--- src/rtl/rx_word_buffer.sv ---
`default_nettype none
// ============================================================================
// Module      : rx_word_buffer
// Description : Packs good UART characters into multi-character words, with
//               the first-received character in the MS bits. Characters with
//               a parity or framing error discard the partial word. Completed
//               words go into a small FIFO. Sticky error and overflow flags
//               are provided.
// Revision    : 1.0 - initial release
// ============================================================================
module rx_word_buffer #(
    parameter int DATA_W = 8,
    parameter int BYTES  = 2,
    parameter int DEPTH  = 4
) (
    input  logic                      clk,
    input  logic                      reset,
    input  logic [DATA_W-1:0]         data_in,
    input  logic                      valid,
    input  logic                      PERROR,
    input  logic                      FERROR,
    output logic [DATA_W*BYTES-1:0]   out,
    output logic                      out_valid,
    input  logic                      out_ready,
    output logic [$clog2(DEPTH):0]    fill,
    output logic                      perr_sticky,
    output logic                      ferr_sticky,
    output logic                      overflow,
    input  logic                      clear_err
);

    localparam int c_WORD_W = DATA_W * BYTES;
    localparam int c_PART_W = c_WORD_W - DATA_W;
    localparam int c_CNT_W  = $clog2(BYTES);
    localparam int c_PTR_W  = $clog2(DEPTH);
    localparam int c_FILL_W = c_PTR_W + 1;

    localparam logic [c_CNT_W-1:0]  c_LAST_CNT = c_CNT_W'(BYTES - 1);
    localparam logic [c_FILL_W-1:0] c_FULL     = c_FILL_W'(DEPTH);

    // Assembler state: characters already held, in arrival order (oldest highest)
    logic [c_CNT_W-1:0]  r_cnt;
    logic [c_PART_W-1:0] r_partial;

    // FIFO state
    logic [c_WORD_W-1:0] r_mem [0:DEPTH-1];
    logic [c_PTR_W-1:0]  r_wr_ptr;
    logic [c_PTR_W-1:0]  r_rd_ptr;
    logic [c_FILL_W-1:0] r_fill;

    // Sticky flags
    logic r_perr;
    logic r_ferr;
    logic r_ovf;

    logic                w_good;
    logic                w_bad;
    logic                w_last;
    logic [c_WORD_W-1:0] w_word;
    logic                w_full;
    logic                w_pop;
    logic                w_push;
    logic                w_drop;

    // A strobe is a good character only when neither error flag accompanies it
    assign w_good = valid & ~PERROR & ~FERROR;
    assign w_bad  = valid & (PERROR | FERROR);
    assign w_last = w_good & (r_cnt == c_LAST_CNT);

    // Word formed by appending the incoming character below the held ones
    assign w_word = {r_partial, data_in};

    assign w_full = (r_fill == c_FULL);
    assign w_pop  = out_valid & out_ready;

    // A full FIFO can still accept a word when the head leaves on the same edge
    assign w_push = w_last & (~w_full | w_pop);
    assign w_drop = w_last & w_full & ~w_pop;

    // Character assembler: count good characters, flush on error or completion
    always_ff @(posedge clk or negedge reset) begin
        if (!reset) begin
            r_cnt     <= '0;
            r_partial <= '0;
        end else if (w_bad) begin
            r_cnt     <= '0;
            r_partial <= '0;
        end else if (w_good) begin
            if (w_last) begin
                r_cnt     <= '0;
                r_partial <= '0;
            end else begin
                r_cnt     <= r_cnt + 1'b1;
                r_partial <= w_word[c_PART_W-1:0];
            end
        end
    end

    // FIFO storage: written only on an accepted push, no reset needed
    always_ff @(posedge clk) begin
        if (w_push) begin
            r_mem[r_wr_ptr] <= w_word;
        end
    end

    // FIFO pointers and occupancy; pointers wrap naturally at power-of-2 DEPTH
    always_ff @(posedge clk or negedge reset) begin
        if (!reset) begin
            r_wr_ptr <= '0;
            r_rd_ptr <= '0;
            r_fill   <= '0;
        end else begin
            if (w_push) begin
                r_wr_ptr <= r_wr_ptr + 1'b1;
            end
            if (w_pop) begin
                r_rd_ptr <= r_rd_ptr + 1'b1;
            end
            case ({w_push, w_pop})
                2'b10:   r_fill <= r_fill + 1'b1;
                2'b01:   r_fill <= r_fill - 1'b1;
                default: r_fill <= r_fill;
            endcase
        end
    end

    // Sticky flags: a new event wins over a coincident clear
    always_ff @(posedge clk or negedge reset) begin
        if (!reset) begin
            r_perr <= 1'b0;
            r_ferr <= 1'b0;
            r_ovf  <= 1'b0;
        end else begin
            r_perr <= (valid & PERROR) | (r_perr & ~clear_err);
            r_ferr <= (valid & FERROR) | (r_ferr & ~clear_err);
            r_ovf  <= w_drop | (r_ovf & ~clear_err);
        end
    end

    // Head word is forced to zero when empty so storage contents never leak out
    assign out_valid   = (r_fill != '0);
    assign out         = out_valid ? r_mem[r_rd_ptr] : '0;
    assign fill        = r_fill;
    assign perr_sticky = r_perr;
    assign ferr_sticky = r_ferr;
    assign overflow    = r_ovf;

endmodule
`default_nettype wire

--- config.mk ---
export PLATFORM = ihp-sg13g2
export DESIGN_NAME = rx_word_buffer
export DESIGN_NICKNAME = d
export VERILOG_FILES = /design/src/rtl/rx_word_buffer.sv
export SDC_FILE = /design/constraint.sdc
export NUM_CORES = 1
export LEC_CHECK = 0
export ABC_AREA = 1
export BUFFER_PORTS_ARGS = -buffer_cell sg13g2_buf_2
export CAP_MARGIN = 20
export CORE_MARGIN = 20
export CORE_UTILIZATION = 50
export DETAILED_ROUTE_END_ITERATION = 12
export MAX_ROUTING_LAYER = Metal4
export PLACE_DENSITY = 0.75
export SYNTH_ARGS = -nofsm -noshare
export SYNTH_HDL_FRONTEND = slang
export SYNTH_SLANG_ARGS = --single-unit
--- constraint.sdc ---
create_clock -name clk -period 1.2 [get_ports clk]
set_clock_uncertainty 0.1 [all_clocks]
set_input_delay 0.24 -clock clk [delete_from_list [all_inputs] [get_ports clk]]
set_output_delay 0.24 -clock clk [all_outputs]
set_load 0.05 [all_outputs]
=== Word-level counts from Yosys, hierarchy flattened ===
Memories as Yosys holds them, arrays and structs flattened.
Index checks and enable logic that the tools add are counted.

* Bits in registers: 19
* Bits in writable memories: 64
* Bits of input ports: 15
* Output and inout port bits: 23
* Word-level logic and storage cells: 53
* Memories kept: 1

{| class="wikitable"
|+ Memory list
! name !! depth !! bits a word !! rd ports !! clocked after Yosys merged registers in !! wr ports !! RTL line !! source
|-
| r_mem || 4 || 16 || 1 || 0 || 1 || 46 || <nowiki>logic [c_WORD_W-1:0] r_mem [0:DEPTH-1];</nowiki>
|}

* Add/subtract/negate cells: 5
* Equal/unequal tests: 3
* Multiplexer cells: 10
* Bitwise logic cells: 23
* Reduce and logical (&&, ||, !) cells: 3

{| class="wikitable"
|+ Operator list
! kind !! number
|-
| 8-bit two-way mux || 3
|-
| 16-bit two-way mux || 1
|-
| 1-bit AND || 13
|-
| 3-bit one-hot mux with 2 select lines || 1
|-
| 1-bit two-way mux || 5
|-
| 1-bit NOT || 5
|-
| 1-bit bitwise OR || 5
|-
| 2-bit by 1-bit adder with 2-bit output, second input constant || 2
|-
| 2-bit nonzero test || 2
|-
| 3-bit by 1-bit adder with 3-bit output, second input constant || 1
|-
| 3-bit == test, second input constant || 1
|-
| 3-bit nonzero test || 1
|-
| 3-bit by 1-bit subtractor with 3-bit output, second input constant || 1
|-
| 2-bit by 1-bit == test with 1-bit output, second input constant || 1
|-
| 2-bit == test, second input constant || 1
|-
| 1-bit adder, second input constant || 1
|}

=== Depth between registers and ports, before layout ===
Gate-level depths: netlist of the first run.

* Depth after elaboration: 7
* Depth in mapped cells: 9

=== Worst setup path before layout of the first run ===
No wires, ideal clock.

* Path kind: reg-to-output
* From: register r_fill[1] (netlist: fill[1])
* To: output port out[10]
* Data arrival time: 1306 ps
* Slack: -446 ps
* Stages on the path, launching flop included: 6
* Path buffers: 1
* Cell sequence: dfrbpq_1 -> nor2_2 -> nand2_1 -> inv_1 -> buf_1 -> a21oi_1

* Word-level cells in the longest chain between the ends: 2

{| class="wikitable"
|+ Ends and longest elaborated chain
! what !! RTL line !! source
|-
| start: declaration || 49 || <nowiki>logic [c_FILL_W-1:0] r_fill;</nowiki>
|-
| start signal: assignment || 120 || <nowiki>2'b10: r_fill <= r_fill + 1'b1;</nowiki>
|-
| start signal: assignment || 121 || <nowiki>2'b01: r_fill <= r_fill - 1'b1;</nowiki>
|-
| start signal: assignment || 122 || <nowiki>default: r_fill <= r_fill;</nowiki>
|-
| 3-bit nonzero test || 141 || <nowiki>assign out_valid = (r_fill != '0);</nowiki>
|-
| via out_valid || 23 || <nowiki>output logic out_valid,</nowiki>
|-
| 16-bit two-way mux || 142 || <nowiki>assign out = out_valid ? r_mem[r_rd_ptr] : '0;</nowiki>
|-
| end: declaration || 22 || <nowiki>output logic [DATA_W*BYTES-1:0] out,</nowiki>
|}

The timed path passes the listed nets, and every way through them passes these cells.

=== Worst setup path after layout of the first run ===
* From: register r_rd_ptr[0]
* To: output port out[7]

* Word-level cells in the longest chain between the ends: 2

{| class="wikitable"
|+ Ends and longest elaborated chain
! what !! RTL line !! source
|-
| start: declaration || 48 || <nowiki>logic [c_PTR_W-1:0] r_rd_ptr;</nowiki>
|-
| start signal: assignment || 117 || <nowiki>r_rd_ptr <= r_rd_ptr + 1'b1;</nowiki>
|-
| memory 4 x 16 bit || n/a ||
|-
| 16-bit two-way mux || 142 ||
|}

Every way passes these cells.

==> flow_summary_export.csv, run 1 <==
group,metric,value,unit
timing,tightest_slew,0.1956,ns
synth,synth_area,7167,µm²
synth,synth_top_cells_by_area,"dfrbpq_1 (57%), o21ai_1 (12%), nand2_1 (7.5%)",
routing,ant_nets,0,
synth,synth.distinct_cells,19,
setup_path,cp-end-kind,"output pin",
die,num_rows,30,
pwr,clockPowerShare,16.5,%
setup_path,crit_required,0.86,ns
setup_path,r2r_slack,-0.08,ns
place,place.gp.congestion,0.6313,
global_route,grt.total_usage,10.45,%
routing,routed_via_density,5.407,
global_route,gr-total-overflow,0,
synth,synthXorXnorAreaFrac,1.013,%
setup_path,r2r-end,"r_mem[2][8]$_DFFE_PP_",
timing,setup_viol,78,
min_path,hold_path_class,"in -> async",
pwr,p_comb_share,39.4,%
pwr,p_sw_share,30.33,%
finish,seq_area,4073,µm²
finish,n_fill_cell,602,
die,io_pins,38,
timing,fanout_violations,1,
timing,period_share,124.6,%
synth,synth_comb_area_leader,"simple AND/OR/NAND/NOR gates",
clock_tree,cts_root_buf,"buf_4",
synth,ys.flop_type,"dfrbpq_1",
synth,ys_seq_area_share,56.73,%
global_route,grt_max_degree,17,
clock_tree,clock_sinks,83,
pwr,ir_worst_vdd,13380,µV
clock_tree,cts_max_level,4,
clock_tree,cts_buffers,17,
pwr,power_switching,3.348,mW
timing,fmax,0.6685,GHz
timing,fin_crit,1.496,ns
routing,wl_per_cell,22.33,µm
finish,multiInputGateArea,2674,µm²
finish,diodes,0,
routing,drt-pass1-iter-count,4,
die,dieArea,25510,µm²
die,die-height,159.7,µm
synth,yosys.area.top_type,"dfrbpq_1",
clock_tree,cts.clk_slew.worst_paths,0.04,ns
status,run_status,"finished with violations",
timing,slew_headroom,92.20,%
setup_path,path_cells,"buf_8 -> buf_16 -> o21ai_1 -> a21o_1 -> a21oi_2 -> buf_8",
timing,slew_viol_final,0,
timing,setup_tns,-6.978,ns
synth,synthSimpleGateAreaFrac,17.77,%
global_route,grt_pass1_vias,3468,
die,nWellTaps,0,
pwr,internal_power,7.692,mW
setup_path,critPathMaxStageDelay,0.23,ns
place,numPortBuffers,37,
pwr,power_frac_seq,44.1,%
clock_tree,cts_buffer_depth,2,
setup_path,crit_family,"buffers and inverters",
synth,yosys_warnings,1,
synth,syn_avg_cell_area,16.14,µm²
setup_path,cpMaxStageDelayCell,"dfrbpq_2",
die,core_area,13550,µm²
routing,route.detailed.drc,0,
clock_tree,cts_tree,"built",
setup_path,reg2regPathDepth,11,
die,die-width,159.7,µm
synth,ys_seq_elements,83,
pwr,p_per_area,1122,nW/µm²
job,maxCapViolCount,0,
routing,first_iter_violations,145,
setup_path,crit_path_start_kind,"flip-flop",
setup_path,critPathKind,"reg -> out",
setup_path,arrival,1.16,ns
clock_tree,clock_latency,0.34,ns
pwr,p_leak,313.4,nW
synth,yosys-top-cells-count,"o21ai_1 (94), dfrbpq_1 (83), nand2_1 (74), inv_1 (48), nand2b_1 (33)",
finish,layout.nets,633,
synth,synth_compound_area_share,16.89,%
timing,fin_ws,-0.2958,ns
place,place_hpwl,10480,µm
timing,hold_viol_final,0,
finish,drive_gt1_share,24.72,%
setup_path,crit_path_frequent_cell,"buf_8",
finish,area_growth,37.34,%
routing,finalWirelength,14090,µm
synth,synth.mux.area_fraction,0,%
setup_path,r2r-start,"fill[0]$_DFFE_PN0P_",
timing,hold_ws,0.03414,ns
global_route,grt_first_pass_wirelength,21960,µm
synth,yosysMostFrequentCell,"o21ai_1",
global_route,antenna_found_initial,0,
synth,yosysTopAreaCellShare,56.73,%
synth,synthCells,444,
setup_path,worst-path-buf-inv,3,
timing,rsz0062_at_grt,"true",
routing,vias,3412,
die,initial_core_util,52.88,%
setup_path,cp_max_fo,8,
status,violations,"max-fanout violations, negative setup slack",
[worst max path at each step]
stage	from	to	slack, ns	cells past startpoint
floorplan	fill[1]$_DFFE_PN0P_	r_mem[3][1]$_DFFE_PP_	-0.02	9
global placement	r_rd_ptr[0]$_DFFE_PN0P_	out[9]	-0.09	6
detailed placement	r_rd_ptr[0]$_DFFE_PN0P_	out[9]	-0.12	6
CTS	r_rd_ptr[0]$_DFFE_PN0P_	out[9]	-0.30	6
global route	r_rd_ptr[0]$_DFFE_PN0P_	out[13]	-0.39	6
finish	r_rd_ptr[0]$_DFFE_PN0P_	out[7]	-0.30	6
[stage by stage]
| step | power (mW) | worst slack (ns) | util (%) | cell area (µm²) | cells |
|---|---|---|---|---|---|
| floorplan | 7.179 | -0.02339 | - | 7747 | 507 |
| global placement | 8.216 | -0.09342 | 63.31 | 8580 | 579 |
| detailed placement | 8.302 | -0.1171 | 63.31 | 8580 | 579 |
| CTS | 10.84 | -0.3025 | 70.27 | 9524 | 622 |
| global route | 11.51 | -0.3862 | 72.62 | 9843 | 631 |
| finish | 11.04 | -0.2958 | 72.62 | 9843 | 631 |
[cell type report]
cell class / instances / area share (%)
clock inverter: 13 / 0.7189
tie: 64 / 4.719
sequential: 83 / 41.38
timing repair buffer: 119 / 18.91
clock buffer: 19 / 4.129
multi-input combinational: 283 / 27.17
inverter: 50 / 2.968
[power by group through the flow]
stage                     Combinational [mW]  Sequential [mW]  Clock (mW)
after global placement                  3.33             4.88           0
final                                   4.35             4.87        1.82
after detailed placement                3.40             4.90           0
after floorplan                         2.27             4.90           0
after global routing                    4.65             4.90        1.96
after CTS                               4.12             4.87        1.85
[timing repair]
action                                 in CTS  in global routing
hold buffers                               10                  0
setup endpoints to repair                  17                 83
gates resized for setup                    44                 34
setup buffers                               1                  9
endpoints found under the hold margin      10                  0
pin swaps                                   4                 13
[layer usage]
| metal | vias to the layer above | routed length [µm] | global-route usage [%] |
|---|---|---|---|
| Metal1 | 1800 | - | - |
| Metal2 | 1552 | 7899 | 19.29 |
| Metal4 | 0 | 223 | 0 |
| Metal3 | 60 | 5969 | 11.67 |
| Metal5 | - | 0 | - |
[worst reg2reg max path, stage by stage, from the launching register on]
cell      delay (ns)
dfrbpq_2        0.20
nor2_2          0.05
buf_2           0.08
buf_8           0.08
inv_4           0.02
nor2_2          0.03
nor2_2          0.11
buf_1           0.10
nand3_1         0.10
buf_8           0.12
buf_8           0.08
o21ai_1         0.09
[cell families after synthesis]
group,Yosys count
buf+inv,77
compound gates,127
simple gates,151
other cells,1
xor+xnor,5
flops,83
[state kept, by name, indices dropped and copies added (netlist names)]
register	cells
ferr_sticky	1
r_rd_ptr	2
overflow	1
fill	3
perr_sticky	1
r_cnt	1
r_mem	64
r_wr_ptr	2
r_partial	8
[cell usage in the layout, fill, tap and decap left out]
master / instances
o21ai_1: 94
dfrbpq_1: 79
nand2_1: 68
tiehi: 64
inv_1: 58
buf_8: 53
buf_2: 38
nand2b_1: 33
buf_1: 25
nand2_2: 22
nand3_1: 22
a21oi_2: 17
a21o_1: 16
dlygate4sd3_1: 10
buf_4: 7
buf_16: 5
nor2_2: 4
xnor2_1: 4
dfrbpq_2: 4
inv_4: 3
inv_2: 2
nor3_2: 1
nor2_1: 1
xor2_1: 1
No activity file was read; power rests on OpenSTA's default activity.
==> run 2, diff against run 1 <==
--- a/config.mk
+++ b/config.mk
@@ -13,6 +13,7 @@
 export DETAILED_ROUTE_END_ITERATION = 12
 export MAX_ROUTING_LAYER = Metal4
 export PLACE_DENSITY = 0.75
+export SETUP_SLACK_MARGIN = 0.15
 export SYNTH_ARGS = -nofsm -noshare
 export SYNTH_HDL_FRONTEND = slang
 export SYNTH_SLANG_ARGS = --single-unit
==> flow_summary_export.csv, run 2 (synthesized netlist as in run 1, its figures left out) <==
group,metric,value,unit
status,run_status,"finished with violations",
status,violations,"max-fanout violations, negative setup slack",
finish,layout.nets,652,
clock_tree,cts.clk_slew.worst_paths,0.04,ns
die,die-width,159.7,µm
routing,drt-pass1-iter-count,4,
routing,routed_via_density,5.609,
timing,tightest_slew,0.2043,ns
finish,area_growth,48.71,%
die,dieArea,25510,µm²
place,numPortBuffers,37,
timing,slew_viol_final,0,
place,place.gp.congestion,0.6334,
routing,dr_wl_metal3,6292,µm
timing,hold_viol_final,0,
timing,fin_ws,-0.2873,ns
finish,drive_gt1_share,29.69,%
finish,regMostFlops,"r_mem",
clock_tree,clock_sinks,83,
routing,wl_metal2,8757,µm
finish,mostFrequentLayoutCells,"o21ai_1 (94), dfrbpq_1 (78), tiehi (64)",
finish,diodes,0,
setup_path,worst-path-buf-inv,3,
clock_tree,cts_buffers,17,
timing,fin_crit,1.487,ns
die,io_pins,38,
routing,vias,3646,
die,num_rows,30,
setup_path,crit_family,"buffers and inverters",
timing,period_share,123.9,%
setup_path,crit_path_start_kind,"flip-flop",
routing,wl_per_cell,24.29,µm
die,nWellTaps,0,
pwr,p_per_area,1081,nW/µm²
timing,fmax,0.6724,GHz
setup_path,critPathMaxStageDelay,0.20,ns
clock_tree,cts_buffer_depth,2,
global_route,grt_first_pass_wirelength,22640,µm
routing,first_iter_violations,223,
setup_path,path_cells,"buf_8 -> buf_8 -> nand2b_1 -> nand3_1 -> a21oi_2 -> buf_8",
routing,highest_layer,"Metal4",
routing,ant_nets,0,
global_route,grt.total_usage,10.67,%
timing,setup_tns,-6.165,ns
setup_path,cp-end-kind,"output pin",
job,maxCapViolCount,0,
setup_path,cp_max_fo,8,
pwr,p_leak,298.3,nW
clock_tree,clock_latency,0.34,ns
routing,finalWirelength,15790,µm
clock_tree,cts_root_buf,"buf_4",
setup_path,arrival,1.15,ns
global_route,gr-total-overflow,0,
finish,mostFrequentLayoutCell,"o21ai_1",
pwr,ir_worst_vdd,12010,µV
timing,slew_headroom,91.85,%
min_path,hold_path_class,"in -> async",
timing,rsz0062_at_grt,"true",
timing,fanout_violations,1,
global_route,grt_pass1_vias,3607,
place,pre_cts_ws,-0.1682,ns
global_route,antenna_found_initial,0,
die,die-height,159.7,µm
finish,n_fill_cell,470,
die,initial_core_util,52.88,%
die,core_area,13550,µm²
setup_path,crit_path_frequent_cell,"buf_8",
clock_tree,cts_max_level,4,
routing,wl_metal4,739,µm
finish,largest_reg_flops,64,
timing,setup_viol,70,
setup_path,cpMaxStageDelayCell,"dfrbpq_2",
routing,route.detailed.drc,0,
global_route,grt_max_degree,17,
place,place_hpwl,10670,µm
clock_tree,cts_tree,"built",
setup_path,crit_required,0.86,ns
setup_path,critPathKind,"reg -> out",
## run 2: final timing paths
kind	slack, ns	start	cells after the start	end
worst max-delay path	-0.29	r_rd_ptr[0]$_DFFE_PN0P_	6	out[14]
worst min-delay path	0.03	reset	1	r_rd_ptr[1]$_DFFE_PN0P_
worst max register to register	-0.10	fill[1]$_DFFE_PN0P_	12	r_mem[3][8]$_DFFE_PP_
worst min register to register	0.19	r_mem[1][13]$_DFFE_PP_	2	r_mem[1][13]$_DFFE_PP_
max in group asynchronous	0.69	reset	2	r_partial[0]$_DFFE_PN0P_
min in group clk	0.07	PERROR	4	perr_sticky$_DFF_PN0_
## run 2: repair_timing
item | CTS | global route
hold buffers | 10 | 0
pin swaps | 20 | 23
setup buffers | 14 | 13
endpoints found under the hold margin | 10 | 0
resized for setup | 93 | 62
setup endpoints to repair | 86 | 93
## run 2: stage by stage
stage               cell area [µm²]  total power [mW]  hold WS [ns]  util [%]  cells
floorplan                      7896             7.238        0.1646         -    507
global placement               8569             8.219        0.1746     63.23    581
detailed placement             8569             8.324        0.1784     63.23    581
CTS                            9970             11.13       0.01797     73.56    637
global route                  10660             11.97      0.003519     78.63    650
finish                        10660             11.52       0.03071     78.63    650
## run 2: layout make-up
| cell class | instances | area [µm²] | area share [%] |
|---|---|---|---|
| sequential | 83 | 4075 | 38.24 |
| tie | 64 | 464.5 | 4.358 |
| multi-input combinational | 283 | 2736 | 25.67 |
| inverter | 50 | 292.1 | 2.741 |
| clock buffer | 19 | 406.4 | 3.813 |
| clock inverter | 13 | 70.76 | 0.6639 |
| timing repair buffer | 138 | 2613 | 24.51 |
## run 2: power by group
part / total, mW / switching, mW / internal [mW]
logic: 4.81 / 2.50 / 2.31
registers: 4.89 / 0.241 / 4.65
clock network: 1.82 / 0.762 / 1.06
## run 2: per-layer routing
metal,vias to the layer above,GRT usage [%]
Metal5,-,-
Metal4,0,0.1058
Metal3,104,11.67
Metal2,1703,19.93
Metal1,1839,-
==> run 3, diff against run 2 <==
--- a/config.mk
+++ b/config.mk
@@ -11,7 +11,6 @@
 export CORE_MARGIN = 20
 export CORE_UTILIZATION = 50
 export DETAILED_ROUTE_END_ITERATION = 12
-export MAX_ROUTING_LAYER = Metal4
 export PLACE_DENSITY = 0.75
 export SETUP_SLACK_MARGIN = 0.15
 export SYNTH_ARGS = -nofsm -noshare
==> flow_summary_export.csv, run 3 (synthesized netlist as in run 1, its figures left out) <==
group,metric,value,unit
status,run_status,"finished with violations",
status,violations,"max-fanout violations, negative setup slack",
timing,setup_viol,81,
clock_tree,cts_buffer_depth,2,
place,place_hpwl,10670,µm
global_route,grt_pass1_vias,3573,
finish,largest_reg_flops,64,
timing,rsz0062_at_grt,"true",
die,initial_core_util,52.88,%
timing,fmax,0.6655,GHz
finish,regMostFlops,"r_mem",
finish,area_growth,48.10,%
finish,n_fill_cell,469,
clock_tree,clock_sinks,83,
finish,diodes,0,
die,core_area,13550,µm²
die,die-width,159.7,µm
setup_path,crit_path_start_kind,"flip-flop",
clock_tree,cts_root_buf,"buf_4",
clock_tree,clock_latency,0.34,ns
global_route,gr-total-overflow,0,
routing,routed_via_density,5.822,
die,io_pins,38,
pwr,ir_worst_vdd,14090,µV
place,placed_cell_area,8569,µm²
clock_tree,cts.clk_slew.worst_paths,0.04,ns
timing,fanout_violations,1,
timing,slew_headroom,92.05,%
routing,route.detailed.drc,0,
finish,mostFrequentLayoutCell,"o21ai_1",
die,dieArea,25510,µm²
job,maxCapViolCount,0,
routing,finalWirelength,16810,µm
routing,first_iter_violations,221,
die,nWellTaps,0,
min_path,hold_path_class,"in -> async",
routing,drt-pass1-iter-count,4,
timing,fin_crit,1.503,ns
global_route,grt_first_pass_wirelength,22580,µm
setup_path,r2r-end,"r_mem[0][7]$_DFFE_PP_",
finish,final_area,10610,µm²
setup_path,r2r_slack,-0.13,ns
global_route,grt.total_usage,7.685,%
setup_path,arrival,1.16,ns
global_route,antenna_found_initial,0,
finish,utilization,78.31,%
setup_path,cp-end-kind,"output pin",
timing,tightest_slew,0.1992,ns
timing,fin_ws,-0.3026,ns
setup_path,crit_required,0.86,ns
routing,wl_metal2,9114,µm
setup_path,cp_max_fo,8,
global_route,grt_max_degree,17,
pwr,p_leak,300.7,nW
timing,slew_viol_final,0,
routing,wl_per_cell,25.86,µm
setup_path,critPathKind,"reg -> out",
setup_path,reg2regPathDepth,12,
finish,mostFrequentLayoutCells,"o21ai_1 (94), dfrbpq_1 (78), tiehi (64)",
place,numPortBuffers,37,
routing,dr_wl_metal3,6472,µm
die,die-height,159.7,µm
finish,drive_gt1_share,29.38,%
finish,layout.nets,652,
setup_path,r2r-start,"fill[1]$_DFFE_PN0P_",
routing,vias,3784,
clock_tree,cts_buffers,17,
routing,wl_metal4,1185,µm
die,num_rows,30,
place,place.gp.congestion,0.5117,
timing,hold_viol_final,0,
pwr,p_per_area,1091,nW/µm²
routing,ant_nets,0,
timing,period_share,125.2,%
clock_tree,cts_tree,"built",
clock_tree,cts_max_level,4,
-- run 3: cell types whose count changed in the layout (fill, tap and decap cells not counted) --
cell	previous run	this run
buf_1	27	28
buf_16	17	16
inv_1	56	55
inv_2	5	6
nand2_1	51	53
nand2_2	39	37
-- run 3: routing by layer --
metal,vias up,GRT usage (%),share of wire (%)
Metal1,1843,-,-
Metal2,1743,20.31,54
Metal3,190,11.40,39
Metal4,8,0.1058,7.0
Metal5,-,0,0.21
-- run 3: how the worst max path moves through the flow --
stage,to,cells after the start,slack (ns),start
floorplan,r_mem[3][1]$_DFFE_PP_,9,-0.03,fill[0]$_DFFE_PN0P_
global placement,r_mem[0][1]$_DFFE_PP_,9,-0.10,PERROR
detailed placement,r_mem[1][2]$_DFFE_PP_,9,-0.17,PERROR
CTS,out[13],7,-0.29,r_rd_ptr[0]$_DFFE_PN0P_
global route,out[14],6,-0.36,r_rd_ptr[0]$_DFFE_PN0P_
finish,out[12],6,-0.30,r_rd_ptr[0]$_DFFE_PN0P_
-- run 3: metrics by stage --
step	setup slack [ns]	power, mW	hold slack, ns	TNS, ns	instances
2_1_floorplan	-0.03006	7.238	0.1646	-0.3900	507
3_3_place_gp	-0.1010	8.219	0.1746	-3.757	581
3_5_place_dp	-0.1682	8.324	0.1784	-6.877	581
4_1_cts	-0.2868	11.13	0.01797	-5.700	637
5_1_grt	-0.3577	12.02	-0.006967	-11.61	650
6_report	-0.3026	11.58	0.02954	-7.177	650
-- run 3: power by group --
part / switching [mW] / internal [mW]
clock network: 0.762 / 1.06
logic: 2.56 / 2.31
registers: 0.245 / 4.65
total: 3.57 / 8.01
-- run 3: repair_timing --
item	4_1_cts	5_1_grt
hold buffers	10	0
endpoints found under the setup margin	86	93
gates cloned	0	0
hold endpoints to repair	10	0
gates resized for setup	93	58
pin swaps	20	21
setup buffers	14	13
-- run 3: layout make-up --
class / count / area [µm²] / share of cell area [%]
flip-flops and latches: 83 / 4075 / 38.39
multi-input cells: 283 / 2729 / 25.71
repair buffers: 138 / 2575 / 24.26
tie cells: 64 / 464.5 / 4.376
clock buffers: 19 / 406.4 / 3.829
inverters: 50 / 293.9 / 2.769
clock inverters: 13 / 70.76 / 0.6667
-- run 3: critical path, cell delays in order (launching register included) --
cell and delay (ns):
dfrbpq_2 0.20, buf_8 0.10, buf_8 0.09, nand2b_1 0.06, nand3_1 0.15, a21oi_2 0.12
buf_8 0.11
